## src/rtl/dma_pkg.sv

```systemverilog
// Shared types and constants for the single-channel DMA copy engine.
package dma_pkg;

    typedef enum logic [1:0] {
        DMA_IDLE,
        DMA_RUN,
        DMA_DONE
    } dma_state_t;

    localparam int unsigned DMA_DEFAULT_DATA_WIDTH = 32;
    localparam int unsigned WORD_BYTES             = DMA_DEFAULT_DATA_WIDTH / 8;
    localparam int unsigned DMA_CNT_W              = 16;
    localparam int unsigned DMA_MAX_WORDS          = 16383;

    function automatic int unsigned byte_shift(input int unsigned data_width);
        return $clog2(data_width / 8);
    endfunction

endpackage

```

## src/rtl/dma_fifo.sv

```systemverilog
// Synchronous word FIFO buffering read data between the read and write sides.
// Push while full is only honoured when a pop happens in the same cycle.
module dma_fifo #(
    parameter int unsigned DATA_WIDTH = 32,
    parameter int unsigned DEPTH      = 8
) (
    input  logic                     clk,
    input  logic                     rst,
    input  logic                     push,
    input  logic [DATA_WIDTH-1:0]    push_data,
    input  logic                     pop,
    output logic [DATA_WIDTH-1:0]    head,
    output logic                     full,
    output logic                     empty,
    output logic [$clog2(DEPTH):0]   count
);

    localparam int unsigned PTR_W = $clog2(DEPTH);

    logic [DATA_WIDTH-1:0] mem [DEPTH];
    logic [PTR_W-1:0]      wr_ptr;
    logic [PTR_W-1:0]      rd_ptr;
    logic                  do_push;
    logic                  do_pop;

    assign empty   = (count == '0);
    assign full    = (count == (PTR_W + 1)'(DEPTH));
    assign do_pop  = pop && !empty;
    assign do_push = push && (!full || do_pop);
    assign head    = mem[rd_ptr];

    always_ff @(posedge clk or posedge rst) begin
        if (rst) begin
            wr_ptr <= '0;
            rd_ptr <= '0;
            count  <= '0;
        end else begin
            if (do_push) wr_ptr <= wr_ptr + 1'b1;
            if (do_pop)  rd_ptr <= rd_ptr + 1'b1;
            case ({do_push, do_pop})
                2'b10:   count <= count + 1'b1;
                2'b01:   count <= count - 1'b1;
                default: count <= count;
            endcase
        end
    end

    // When full, the slot written is the one being popped this cycle.
    always_ff @(posedge clk) begin
        if (do_push) mem[wr_ptr] <= push_data;
    end

endmodule

```

## src/rtl/dma_engine.sv

```systemverilog
// Single-channel word copy engine: credit-limited read issuer feeding a FIFO drained by a writer.
// Optional busy-cycle counter port dma_cycles is built when DMA_PERF_CNT_EN is defined.
module dma_engine
    import dma_pkg::*;
#(
    parameter int unsigned ADDR_WIDTH = 32,
    parameter int unsigned DATA_WIDTH = DMA_DEFAULT_DATA_WIDTH,
    parameter int unsigned FIFO_DEPTH = 8
) (
    input  logic                  clk,
    input  logic                  rst,
    input  logic                  dma_start,
    input  logic [ADDR_WIDTH-1:0] src_addr,
    input  logic [ADDR_WIDTH-1:0] dst_addr,
    input  logic [15:0]           length,
    output logic                  dma_done,
    output logic                  dma_busy,
    output logic                  rd_req_valid,
    input  logic                  rd_req_ready,
    output logic [ADDR_WIDTH-1:0] rd_req_addr,
    input  logic                  rd_rsp_valid,
    input  logic [DATA_WIDTH-1:0] rd_rsp_data,
    output logic                  wr_req_valid,
    input  logic                  wr_req_ready,
    output logic [ADDR_WIDTH-1:0] wr_req_addr,
    output logic [DATA_WIDTH-1:0] wr_req_data
`ifdef DMA_PERF_CNT_EN
    ,
    output logic [31:0]           dma_cycles
`endif
);

    localparam int unsigned BYTES_PER_WORD = DATA_WIDTH / 8;
    localparam int unsigned SHIFT          = byte_shift(DATA_WIDTH);
    localparam int unsigned CNT_W          = DMA_CNT_W;
    localparam logic [ADDR_WIDTH-1:0] ALIGN_MASK = ~(ADDR_WIDTH'(BYTES_PER_WORD - 1));
    localparam logic [ADDR_WIDTH-1:0] ADDR_STEP  = ADDR_WIDTH'(BYTES_PER_WORD);

    dma_state_t state;
    dma_state_t state_nxt;

    logic [ADDR_WIDTH-1:0] rd_addr;
    logic [ADDR_WIDTH-1:0] wr_addr;
    logic [CNT_W-1:0]      words_total;
    logic [CNT_W-1:0]      words_req;
    logic [CNT_W-1:0]      rd_cnt;
    logic [CNT_W-1:0]      wr_cnt;
    logic [CNT_W-1:0]      outstanding;
    logic                  start_ok;
    logic                  rd_fire;
    logic                  wr_fire;
    logic                  fifo_push;
    logic                  fifo_full;
    logic                  fifo_empty;
    logic [DATA_WIDTH-1:0] fifo_head;
    logic [$clog2(FIFO_DEPTH):0] fifo_count;

    assign words_req   = length >> SHIFT;
    assign start_ok    = (state == DMA_IDLE) && dma_start;
    // Reads issued but not yet written cover both in-flight and buffered words.
    assign outstanding = rd_cnt - wr_cnt;
    assign rd_fire     = rd_req_valid && rd_req_ready;
    assign wr_fire     = wr_req_valid && wr_req_ready;
    assign fifo_push   = rd_rsp_valid && (state == DMA_RUN);

    assign rd_req_addr  = rd_addr;
    assign wr_req_addr  = wr_addr;
    assign wr_req_valid = !fifo_empty;
    assign wr_req_data  = fifo_empty ? '0 : fifo_head;

    dma_fifo #(
        .DATA_WIDTH (DATA_WIDTH),
        .DEPTH      (FIFO_DEPTH)
    ) u_fifo (
        .clk       (clk),
        .rst       (rst),
        .push      (fifo_push),
        .push_data (rd_rsp_data),
        .pop       (wr_fire),
        .head      (fifo_head),
        .full      (fifo_full),
        .empty     (fifo_empty),
        .count     (fifo_count)
    );

    always_ff @(posedge clk or posedge rst) begin
        if (rst) state <= DMA_IDLE;
        else     state <= state_nxt;
    end

    always_comb begin
        state_nxt    = state;
        dma_done     = 1'b0;
        dma_busy     = 1'b0;
        rd_req_valid = 1'b0;
        case (state)
            DMA_IDLE: begin
                if (dma_start) state_nxt = (words_req == '0) ? DMA_DONE : DMA_RUN;
            end
            DMA_RUN: begin
                dma_busy     = 1'b1;
                rd_req_valid = (rd_cnt < words_total) && (outstanding < CNT_W'(FIFO_DEPTH));
                if (wr_fire && ((wr_cnt + CNT_W'(1)) == words_total)) state_nxt = DMA_DONE;
            end
            DMA_DONE: begin
                dma_busy  = 1'b1;
                dma_done  = 1'b1;
                state_nxt = DMA_IDLE;
            end
            default: state_nxt = DMA_IDLE;
        endcase
    end

    always_ff @(posedge clk or posedge rst) begin
        if (rst) begin
            rd_addr     <= '0;
            wr_addr     <= '0;
            words_total <= '0;
            rd_cnt      <= '0;
            wr_cnt      <= '0;
        end else if (start_ok) begin
            rd_addr     <= src_addr & ALIGN_MASK;
            wr_addr     <= dst_addr & ALIGN_MASK;
            words_total <= words_req;
            rd_cnt      <= '0;
            wr_cnt      <= '0;
        end else begin
            if (rd_fire) begin
                rd_addr <= rd_addr + ADDR_STEP;
                rd_cnt  <= rd_cnt + CNT_W'(1);
            end
            if (wr_fire) begin
                wr_addr <= wr_addr + ADDR_STEP;
                wr_cnt  <= wr_cnt + CNT_W'(1);
            end
        end
    end

`ifdef DMA_PERF_CNT_EN
    logic [31:0] cycle_cnt;

    always_ff @(posedge clk or posedge rst) begin
        if (rst)                                         cycle_cnt <= '0;
        else if (start_ok)                               cycle_cnt <= '0;
        else if ((state == DMA_RUN) && (cycle_cnt != '1)) cycle_cnt <= cycle_cnt + 32'd1;
    end

    assign dma_cycles = cycle_cnt;
`endif

    a_no_overflow: assert property (@(posedge clk) disable iff (rst) fifo_push |-> !fifo_full);
    a_buffer_le_credit: assert property (@(posedge clk) disable iff (rst)
        32'(fifo_count) <= 32'(outstanding));

endmodule

```

## config.mk

```make
export PLATFORM = ihp-sg13g2
export DESIGN_NAME = dma_engine
export DESIGN_NICKNAME = d
export VERILOG_FILES = /design/src/rtl/dma_pkg.sv /design/src/rtl/dma_fifo.sv /design/src/rtl/dma_engine.sv
export SDC_FILE = /design/constraint.sdc
export NUM_CORES = 1
export LEC_CHECK = 0
export ABC_AREA = 1
export CORE_UTILIZATION = 35
export DETAILED_ROUTE_END_ITERATION = 7
export DONT_BUFFER_PORTS = 1
export PLACE_DENSITY = 0.6
export SLEW_MARGIN = 20
export SYNTH_ARGS = -nofsm -noshare
export SYNTH_HDL_FRONTEND = slang
export SYNTH_SLANG_ARGS = --single-unit
```

## constraint.sdc

```tcl
create_clock -name clk -period 3.8 [get_ports clk]
set_input_delay 0.38 -clock clk [delete_from_list [all_inputs] [get_ports clk]]
set_output_delay 0.38 -clock clk [all_outputs]
set_load 0.02 [all_outputs]
```

==> results by group, run 1 <==
Worst setup path
  • Startpoint Class: flop
  • RR Endpoint: rd_req_addr[30]
  • R2r startpoint: rd_req_addr[2]
  • Endpoint type of the worst setup path: flop
  • WS Path Type: reg -> reg
  • Worst Path Max Fanout: 5
  • Worst EP arrival: ~3.3 ns
  • Worst EP required: 3.96 ns
  • Reg2reg path depth: 17
  • Reg2reg setup slack: 0.68 ns

Drt
  • Metal4 wire length: about 1200 um
  • Metal3 WL: between 30,000 and 40,000 um
  • Via density: roughly 6
  • TritonRoute pass-1 iters: 4
  • Initial drt markers: between 600 and 700
  • Routed Antenna Nets: 0
  • Drt wl/cell: between 20 and 30 um
  • Metal2 WL: ~36,000 um
  • Via count: 15,708
  • DRC: 0
  • Post-Route WL: between 70,000 and 80,000 um

Die
  • Die area: 123,000 sq um
  • Die Width: about 350 um
  • Die Height: 351 um
  • Core area: slightly below 100,000 sq um
  • # IOs: 218
  • TAP cells: 0
  • FP Rows: slightly above 80
  • Initial Util: 0.353

Clocking
  • # resized after CTS: 0
  • Clock latency on the worst-skew pair: approximately 0.28 ns
  • CTS tree: done
  • Max H-tree Level: 3
  • Post-CTS Repair Setup Buffers: 0
  • Clk buf depth: 3
  • Clock Tree Root: buf_16
  • Clock transition at path regs: approximately 0.030 ns
  • CTS buffer count: 56
  • CTS hold repair buffers: 0
  • Sink Count: 374

Timing
  • Fin Setup TNS: 0 ns
  • Fin crit share: 0.821
  • Post-layout min period: between 3 and 4 ns
  • Final slew viol count: 0
  • Setup Viol. Count Final: 0
  • Slew @ Worst Pin: about 0.45 ns
  • RSZ-0062 raised after global routing: no
  • Final hold violation count: 0
  • Worst slew margin: 0.822
  • Max-fanout violation count: 0
  • Fin Clk Skew: 0.00693 ns
  • Fmax achieved: between 300 and 400 MHz
  • Setup ws final: a little under 0.7 ns

Power and ir drop
  • Final Power: 16.0 mW
  • Power Density: 408 nW/um^2
  • LEAKAGE: ~4000 nW
  • VDD IR max: between 8000 and 9000 uV

Run status
  • Status: finished, final reports clean

Cells and area
  • Share of layout cells above drive strength 1: 0.0315
  • Antenna fix cells: 0
  • Area growth syn-to-layout: 12.9%
  • Final std cells w/o fill: 2,663
  • Final #Nets: 2,781

Place
  • Pre-CTS setup slack: between 0.6 and 0.7 ns
  • DP Cell Count: around 2,600
  • DP HPWL: roughly 55,000 um
  • IO buf count: 0
  • Placer Congestion: 0.578

Global routing
  • Grt ovf: 0
  • Largest net degree at the start of global routing: 9
  • Total GRT Usage: 0.0741
  • Vias in the first global route: 16,290
  • Initial antenna violation count: 0
  • Global-route wire length before repair: between 100,000 and 150,000 um

Yosys
  • Most used DFF post-synth: dfrbpq_1
  • Yosys reg bits: ~370
  • Seq/Total Area, Yosys: 0.526
  • Post-synthesis xor/xnor area fraction: 0.0279
  • Post-synth top area share: 0.526
  • Mapped Cells: around 2,300
  • Mux share of post-synthesis cell area: 0
  • Post-Syn Area: between 30,000 and 40,000 sq um
  • Synth area leader: dfrbpq_1
  • Post-synthesis compound-gate area fraction: 0.124
  • Yosys warnings: 1
  • Largest family of logic cells by synthesized area: simple AND/OR/NAND/NOR gates
  • Unique masters post-synth: 31
  • Syn_area_per_cell: approximately 15 sq um
  • Simple-gate share of the synthesized area: 0.255
  • Synth top area cells: dfrbpq_1, nand2_1, o21ai_1

Min path
  • Tightest Hold Check Type: in -> reg
  • Min-Delay Endpoint: rd_req_addr[17]
  • Hold depth: 2
  • Hold wc startpoint: src_addr[17]

Job
  • # Max-Cap Violations: 0
-- synthesized netlist by cell type, types with 2 or more instances --
master      n
a22oi_1    78
o21ai_1   333
inv_1     173
dfrbpq_1  374
nor2_1    160
buf_2      13
nor4_1      2
nor3_2      5
nor3_1     47
nand3b_1    6
nor2b_1    15
buf_1     154
nand3_1   166
nand2b_1  142
nor2_2     10
and2_1      6
buf_4       6
xnor2_1    55
buf_8       2
and3_1     34
xor2_1     12
nand2_2     8
nand2_1   459
nand4_1    14
a21oi_1    49
-- flip-flops by register name, indices dropped and copies added, names as in the netlist --
| name | cells |
|---|---|
| rd_cnt | 16 |
| rd_req_addr | 30 |
| state | 2 |
| u_fifo.count | 4 |
| u_fifo.mem | 256 |
| u_fifo.rd_ptr | 3 |
| u_fifo.wr_ptr | 3 |
| words_total | 14 |
| wr_cnt | 16 |
| wr_req_addr | 30 |
-- stage by stage --
stage | hold slack, ns | utilization | instance area (sq um)
floorplan | 0.266 | - | 36700
global placement | 0.275 | 0.372 | 36800
detailed placement | 0.279 | 0.372 | 36800
CTS | 0.164 | 0.398 | 39300
global route | 0.159 | 0.398 | 39300
finish | 0.219 | 0.398 | 39300
-- cells in the final DEF (no fill, tap or decap), types with 2 or more instances in the layout --
cell      instances
a21oi_1          49
a22oi_1          78
and2_1            6
and3_1           34
buf_1           193
buf_16           57
dfrbpq_1        374
inv_1           173
nand2_1         459
nand2_2           8
nand2b_1        142
nand3_1         166
nand3b_1          6
nand4_1          14
nor2_1          160
nor2_2           10
nor2b_1          15
nor3_1           47
nor3_2            5
nor4_1            2
o21ai_1         333
tiehi           256
tielo             4
xnor2_1          55
xor2_1           12
-- area by class of cell --
cell class              count  area [sq um]
multi-input cells        1605         14200
fillers                  6225         59400
clock inverters             1          7.26
inverters                 173           942
flip-flops and latches    374         18300
tie cells                 260          1890
repair buffers            193          1400
clock buffers              57          2590
-- worst max-delay path, cell delays in order, from the launching register on --
cell and delay, ns:
dfrbpq_1 0.29, nand2_1 0.18, nor3_2 0.16, nand4_1 0.29, nor3_2 0.18, nand4_1 0.27
nor3_2 0.17, nand4_1 0.30, nor3_2 0.18, nand4_1 0.24, nor3_1 0.20, inv_1 0.11
nor2_2 0.10, nand3_1 0.13, nand3_1 0.06, nand2_1 0.05, nand2_1 0.04, nand2_1 0.05
-- power by group --
part / total [mW] / switching [mW] / internal (mW)
logic: 4.03 / 2.47 / 1.56
clock network: 3.36 / 1.17 / 2.18
registers: 8.66 / 0.907 / 7.75
total: 16.0 / 4.55 / 11.5
-- cell families (layout without fill, tap and decap cells) --
| logic type | after synthesis | count (layout) |
|---|---|---|
| buffers and inverters | 348 | 424 |
| XOR/XNOR | 67 | 67 |
| AO/OA/AOI/OAI | 461 | 461 |
| other | 2 | 260 |
| flip-flops | 374 | 374 |
| AND/OR/NAND/NOR | 1077 | 1077 |
-- metal layers --
layer	share of wire	track usage	vias up
Metal2	0.51	0.171	7177
Metal1	-	-	8316
Metal4	0.016	0.000240	0
Metal3	0.47	0.128	215
Metal5	0	0	-
-- worst max-delay path by stage --
| stage | slack, ns | end | cells after the start | start |
|---|---|---|---|---|
| floorplan | 1.19 | rd_cnt[0] | 1 | rst |
| global placement | 0.76 | rd_req_addr[30] | 17 | rd_req_addr[2] |
| detailed placement | 0.66 | rd_req_addr[30] | 17 | rd_req_addr[2] |
| CTS | 0.65 | rd_req_addr[30] | 17 | rd_req_addr[2] |
| global route | 0.31 | rd_req_addr[30] | 17 | rd_req_addr[2] |
| finish | 0.68 | rd_req_addr[30] | 17 | rd_req_addr[2] |
(Power assumes the default switching activity.)
==> inputs of run 2 (changes only) <==
clock period = 3.13 ns   (was 3.8 ns; I/O delays follow)
==> results by group, run 2 (synthesis results as in run 1) <==
Drt
  • Metal4 wire length: ~1200 um
  • Via density: a little under 6
  • TritonRoute pass-1 iters: 5
  • Via count: approximately 16,000
  • DRC: 0
  • Routed Antenna Nets: 0
  • Metal2 WL: approximately 37,000 um
  • Initial drt markers: around 650
  • Metal3 WL: approximately 33,000 um
  • Drt wl/cell: 26.7 um
  • Post-Route WL: approximately 70,000 um

Worst setup path
  • Crit path buf inv count: 2
  • Critical path, cell by cell: nand2_1 -> nor3_2 -> nand4_1 -> nor3_2 -> nand4_1 -> buf_2 -> nor3_2 -> nand4_1 -> nor3_2 -> nand4_1 -> nor3_1 -> inv_1 -> nor2_2 -> nand3_1 -> nand3_1 -> nand2_1 -> nand2_1 -> nand2_1
  • Worst EP arrival: about 2.9 ns
  • Reg2reg setup slack: 0.36 ns
  • Crit-path max cell delay: between 0.2 and 0.3 ns
  • Worst Path Max Fanout: 5
  • Worst EP required: between 3 and 4 ns
  • WS Path Type: reg -> reg
  • CP max stage cell: dfrbpq_1
  • Top delay family on crit path: simple AND/OR/NAND/NOR gates
  • Startpoint Class: flop
  • Endpoint type of the worst setup path: flop

Place
  • DP HPWL: approximately 55,000 um
  • Pre-CTS setup slack: 0.287 ns
  • IO buf count: 0
  • Placer Congestion: between 0.5 and 0.6
  • DP Cell Count: 2,610

Power and ir drop
  • Combinational Power Share: 0.252
  • Flop pwr share: 0.538
  • VDD IR max: roughly 11,000 uV
  • LEAKAGE: a little under 4000 nW
  • Psw: 5.56 mW
  • Clk pwr share: 0.209
  • Switching share of power: 0.285
  • Final Power: 19.5 mW
  • Power Density: between 400 and 500 nW/um^2
  • Pint: 14.0 mW

Timing
  • Fin Clk Skew: 0.0131 ns
  • Fmax achieved: about 360 MHz
  • Max-fanout violation count: 0
  • Fin Setup TNS: 0 ns
  • Worst slew margin: 0.833
  • Setup Viol. Count Final: 0
  • Final slew viol count: 0
  • RSZ-0062 raised after global routing: no
  • Fin crit share: 0.886
  • Final hold violation count: 0
  • Slew @ Worst Pin: around 0.42 ns
  • Setup ws final: approximately 0.36 ns
  • Post-layout min period: about 2.8 ns

Global routing
  • Largest net degree at the start of global routing: 9
  • Grt Metal4 use: 0.000137
  • Metal3 Usage GRT: 0.129
  • GR Util Metal2: 0.173
  • Grt peak-use layer: Metal2
  • Global-route wire length before repair: about 110,000 um
  • Initial antenna violation count: 0
  • Total GRT Usage: 0.0746
  • Grt ovf: 0
  • Vias in the first global route: approximately 16,000

Die
  • FP Rows: 83
  • # IOs: 218
  • Die Height: 351 um
  • Initial Util: 0.353
  • Die Width: ~350 um
  • Core area: 98,800 sq um
  • TAP cells: 0
  • Die area: about 120,000 sq um

Cells and area
  • Commonest non-fill, non-tap cell in the layout: nand2_1
  • Top reg by flops: u_fifo.mem
  • Fill cells: 6,219
  • Antenna fix cells: 0
  • Area growth syn-to-layout: 13.1%
  • Final std cells w/o fill: 2,670
  • Final #Nets: between 2,000 and 3,000
  • Max reg flops: about 260
  • Commonest cells after routing, fill and taps aside: nand2_1, dfrbpq_1, o21ai_1
  • Share of layout cells above drive strength 1: 0.0330

Min path
  • Tightest Hold Check Type: in -> reg

Clocking
  • CTS tree: done
  • Max H-tree Level: 3
  • Clock transition at path regs: ~0.030 ns
  • CTS buffer count: 56
  • Clock Tree Root: buf_16
  • CTS hold repair buffers: 0
  • Clk buf depth: 3
  • Sink Count: approximately 370
  • Clock latency on the worst-skew pair: a little under 0.3 ns

Job
  • # Max-Cap Violations: 0

Run status
  • Status: finished, final reports clean
## run 2: worst register-to-register path: stages (launching register included)
cell and delay, ns:
dfrbpq_1 0.29, nand2_1 0.18, nor3_2 0.15, nand4_1 0.18
nor3_2 0.15, nand4_1 0.14, buf_2 0.13, nor3_2 0.12
nand4_1 0.19, nor3_2 0.15, nand4_1 0.23, nor3_1 0.21
inv_1 0.12, nor2_2 0.10, nand3_1 0.12, nand3_1 0.07
nand2_1 0.06, nand2_1 0.04, nand2_1 0.04
## run 2: cell type report
| type | instances | area (sq um) | area share |
|---|---|---|---|
| inverter | 173 | 942 | 0.0239 |
| clock buffer | 57 | 2590 | 0.0656 |
| clock inverter | 1 | 7.26 | 0.000184 |
| sequential | 374 | 18300 | 0.465 |
| multi-input combinational | 1605 | 14200 | 0.360 |
| tie | 260 | 1890 | 0.0479 |
| timing repair buffer | 200 | 1460 | 0.0372 |
## run 2: per-stage QoR
stage                     hold WS (ns)  area, sq um   util
after CTS                        0.104        39400  0.399
after floorplan                  0.266        36700      -
after global routing             0.105        39400  0.399
final                            0.158        39400  0.399
after global placement           0.275        36800  0.373
after detailed placement         0.279        36800  0.373
## run 2: path summary, 6_finish.rpt
path,start,to,cells past startpoint
max,rd_req_addr[2],rd_req_addr[30],18
min,src_addr[8],rd_req_addr[8],2
max reg2reg,rd_req_addr[2],rd_req_addr[30],18
min reg2reg,u_fifo.mem[4][9],u_fifo.mem[4][9],2
max in group asynchronous,rst,rd_req_addr[20],4
min in group asynchronous,rst,wr_req_addr[18],1
## run 2: timing repair
action                                  CTS  global route
endpoints found under the setup margin    0             3
gates resized for setup                   0             0
hold endpoints to repair                  0             0
setup buffers                             0             2
## run 2: power by group through the flow
| stage | combinational, mW | sequential, mW | clock (mW) |
|---|---|---|---|
| floorplan | 3.87 | 10.2 | 0 |
| finish | 4.92 | 10.5 | 4.09 |
| global placement | 4.81 | 10.5 | 0 |
| CTS | 4.97 | 10.5 | 4.15 |
| detailed placement | 4.94 | 10.6 | 0 |
| global route | 5.58 | 10.7 | 4.33 |
## run 2: per-layer routing
| metal | vias to the layer above | share of wire |
|---|---|---|
| Metal2 | 7263 | 0.51 |
| Metal1 | 8336 | - |
| Metal3 | 238 | 0.47 |
| Metal4 | 0 | 0.017 |
| Metal5 | - | 0 |
==> inputs of run 3 (changes only) <==
clock period = 3.4 ns   (was 3.13 ns; I/O delays follow)
==> results by group, run 3 (synthesis results as in run 1) <==
Drt
  • Via density: between 5 and 6
  • DRC: 0
  • Drt wl/cell: between 20 and 30 um
  • Routed Antenna Nets: 0
  • TritonRoute pass-1 iters: 5
  • Post-Route WL: about 72,000 um
  • Via count: ~16,000
  • Initial drt markers: around 690

Die
  • TAP cells: 0
  • Core area: between 90,000 and 100,000 sq um
  • Die Height: 351 um
  • FP Rows: 83
  • # IOs: approximately 220
  • Die Width: 351 um
  • Initial Util: 0.353
  • Die area: 123,000 sq um

Power and ir drop
  • Power Density: between 400 and 500 nW/um^2
  • Pint: about 13 mW
  • Flop pwr share: 0.538
  • LEAKAGE: a little under 4000 nW
  • Clk pwr share: 0.209
  • Switching share of power: 0.285
  • Combinational Power Share: 0.252
  • Psw: slightly above 5 mW
  • VDD IR max: around 6800 uV

Worst setup path
  • Reg2reg path depth: 18
  • Worst EP required: 3.56 ns
  • Worst Path Max Fanout: 5
  • Endpoint type of the worst setup path: flop
  • WS Path Type: reg -> reg
  • Startpoint Class: flop
  • Worst EP arrival: between 3 and 4 ns

Clocking
  • CTS tree: done
  • CTS buffer count: 56
  • Clock latency on the worst-skew pair: 0.28 ns
  • Clock transition at path regs: roughly 0.030 ns
  • # resized after CTS: 0
  • Sink Count: roughly 370
  • CTS hold repair buffers: 0
  • Max H-tree Level: 3
  • Clock Tree Root: buf_16
  • Clk buf depth: 3

Global routing
  • Global-route wire length before repair: 109,000 um
  • Total GRT Usage: 0.0744
  • Grt ovf: 0
  • Vias in the first global route: 16,113
  • Initial antenna violation count: 0
  • Largest net degree at the start of global routing: 9

Place
  • Placer Congestion: roughly 0.58
  • DP Cell Count: roughly 2,600
  • IO buf count: 0
  • Pre-CTS setup slack: approximately 0.30 ns
  • DP HPWL: approximately 55,000 um

Cells and area
  • Share of layout cells above drive strength 1: 0.0334
  • Commonest non-fill, non-tap cell in the layout: nand2_1
  • Final #Nets: 2,781
  • Antenna fix cells: 0
  • Max reg flops: between 200 and 300
  • Top reg by flops: u_fifo.mem
  • Final Core Density: 0.398
  • Final std cells w/o fill: 2,663
  • Area growth syn-to-layout: 12.9%
  • Commonest cells after routing, fill and taps aside: nand2_1, dfrbpq_1, o21ai_1

Job
  • # Max-Cap Violations: 0

Min path
  • Tightest Hold Check Type: in -> reg
  • Hold depth: 2

Timing
  • RSZ-0062 raised after global routing: no
  • Slew @ Worst Pin: approximately 0.5 ns
  • Fin Setup TNS: 0 ns
  • Fin Clk Skew: slightly below 0.007 ns
  • Post-layout min period: approximately 3.0 ns
  • Worst slew margin: 0.798
  • Max-fanout violation count: 0
  • Final slew viol count: 0
  • Setup ws final: about 0.38 ns
  • Final hold violation count: 0
  • Fin crit share: 0.888
  • Fmax achieved: between 300 and 400 MHz
  • Hold_ws: ~0.18 ns
  • Setup Viol. Count Final: 0

Run status
  • Status: finished, final reports clean
## run 3: cell count changes in the layout (fill, tap and decap cells not counted), sizes merged
| cell | delta |
|---|---|
| buf | -7 |
## run 3: per-stage QoR
step	area, sq um	power, mW
2_1_floorplan	36700	12.9
3_3_place_gp	36700	14.1
3_5_place_dp	36700	14.3
4_1_cts	39300	18.1
5_1_grt	39400	18.9
6_report	39400	18.0
## run 3: area by class of cell
cell class | instances | area (sq um)
clock inverters | 1 | 7.26
inverters | 173 | 942
tie cells | 260 | 1890
fillers | 6201 | 59400
clock buffers | 57 | 2590
flip-flops and latches | 374 | 18300
repair buffers | 193 | 1410
multi-input cells | 1605 | 14200
## run 3: what timing repair did
item                                   4_1_cts  5_1_grt
setup buffers                                0        2
endpoints found under the hold margin        0        0
setup endpoints to repair                    0        4
## run 3: worst paths after layout
check / slack [ns] / endpoint / start
setup / recovery: 0.38 / rd_req_addr[30] / rd_req_addr[2]
hold / removal: 0.18 / rd_req_addr[8] / src_addr[8]
setup reg to reg: 0.38 / rd_req_addr[30] / rd_req_addr[2]
hold reg to reg: 0.28 / u_fifo.mem[4][12] / u_fifo.mem[4][12]
max in group asynchronous: 2.10 / words_total[6] / rst
min in group asynchronous: 0.38 / wr_req_addr[14] / rst
## run 3: layer usage
metal | GRT usage | wire length, um
Metal5 | 0 | 6
Metal4 | 0.000754 | 1410
Metal3 | 0.127 | 33500
Metal2 | 0.173 | 36600
## run 3: power by group through the flow
stage                     logic, mW  clock network (mW)  registers (mW)
after floorplan                3.56                   0            9.38
after global placement         4.45                   0            9.67
after detailed placement       4.56                   0            9.72
after CTS                      4.58                3.81            9.69
after global routing           5.14                3.98            9.83
final                          4.53                3.76            9.68
## run 3: worst max-delay path: stages (launching register included)
cell and delay, ns:
dfrbpq_1 0.29, nand2_1 0.19, nor3_2 0.15, nand4_1 0.12
buf_2 0.13, nor3_2 0.12, nand4_1 0.24, nor3_2 0.17
nand4_1 0.27, nor3_2 0.18, nand4_1 0.24, nor3_1 0.22
inv_1 0.11, nor2_2 0.10, nand3_1 0.14, nand3_1 0.07
nand2_1 0.06, nand2_1 0.04, nand2_1 0.06
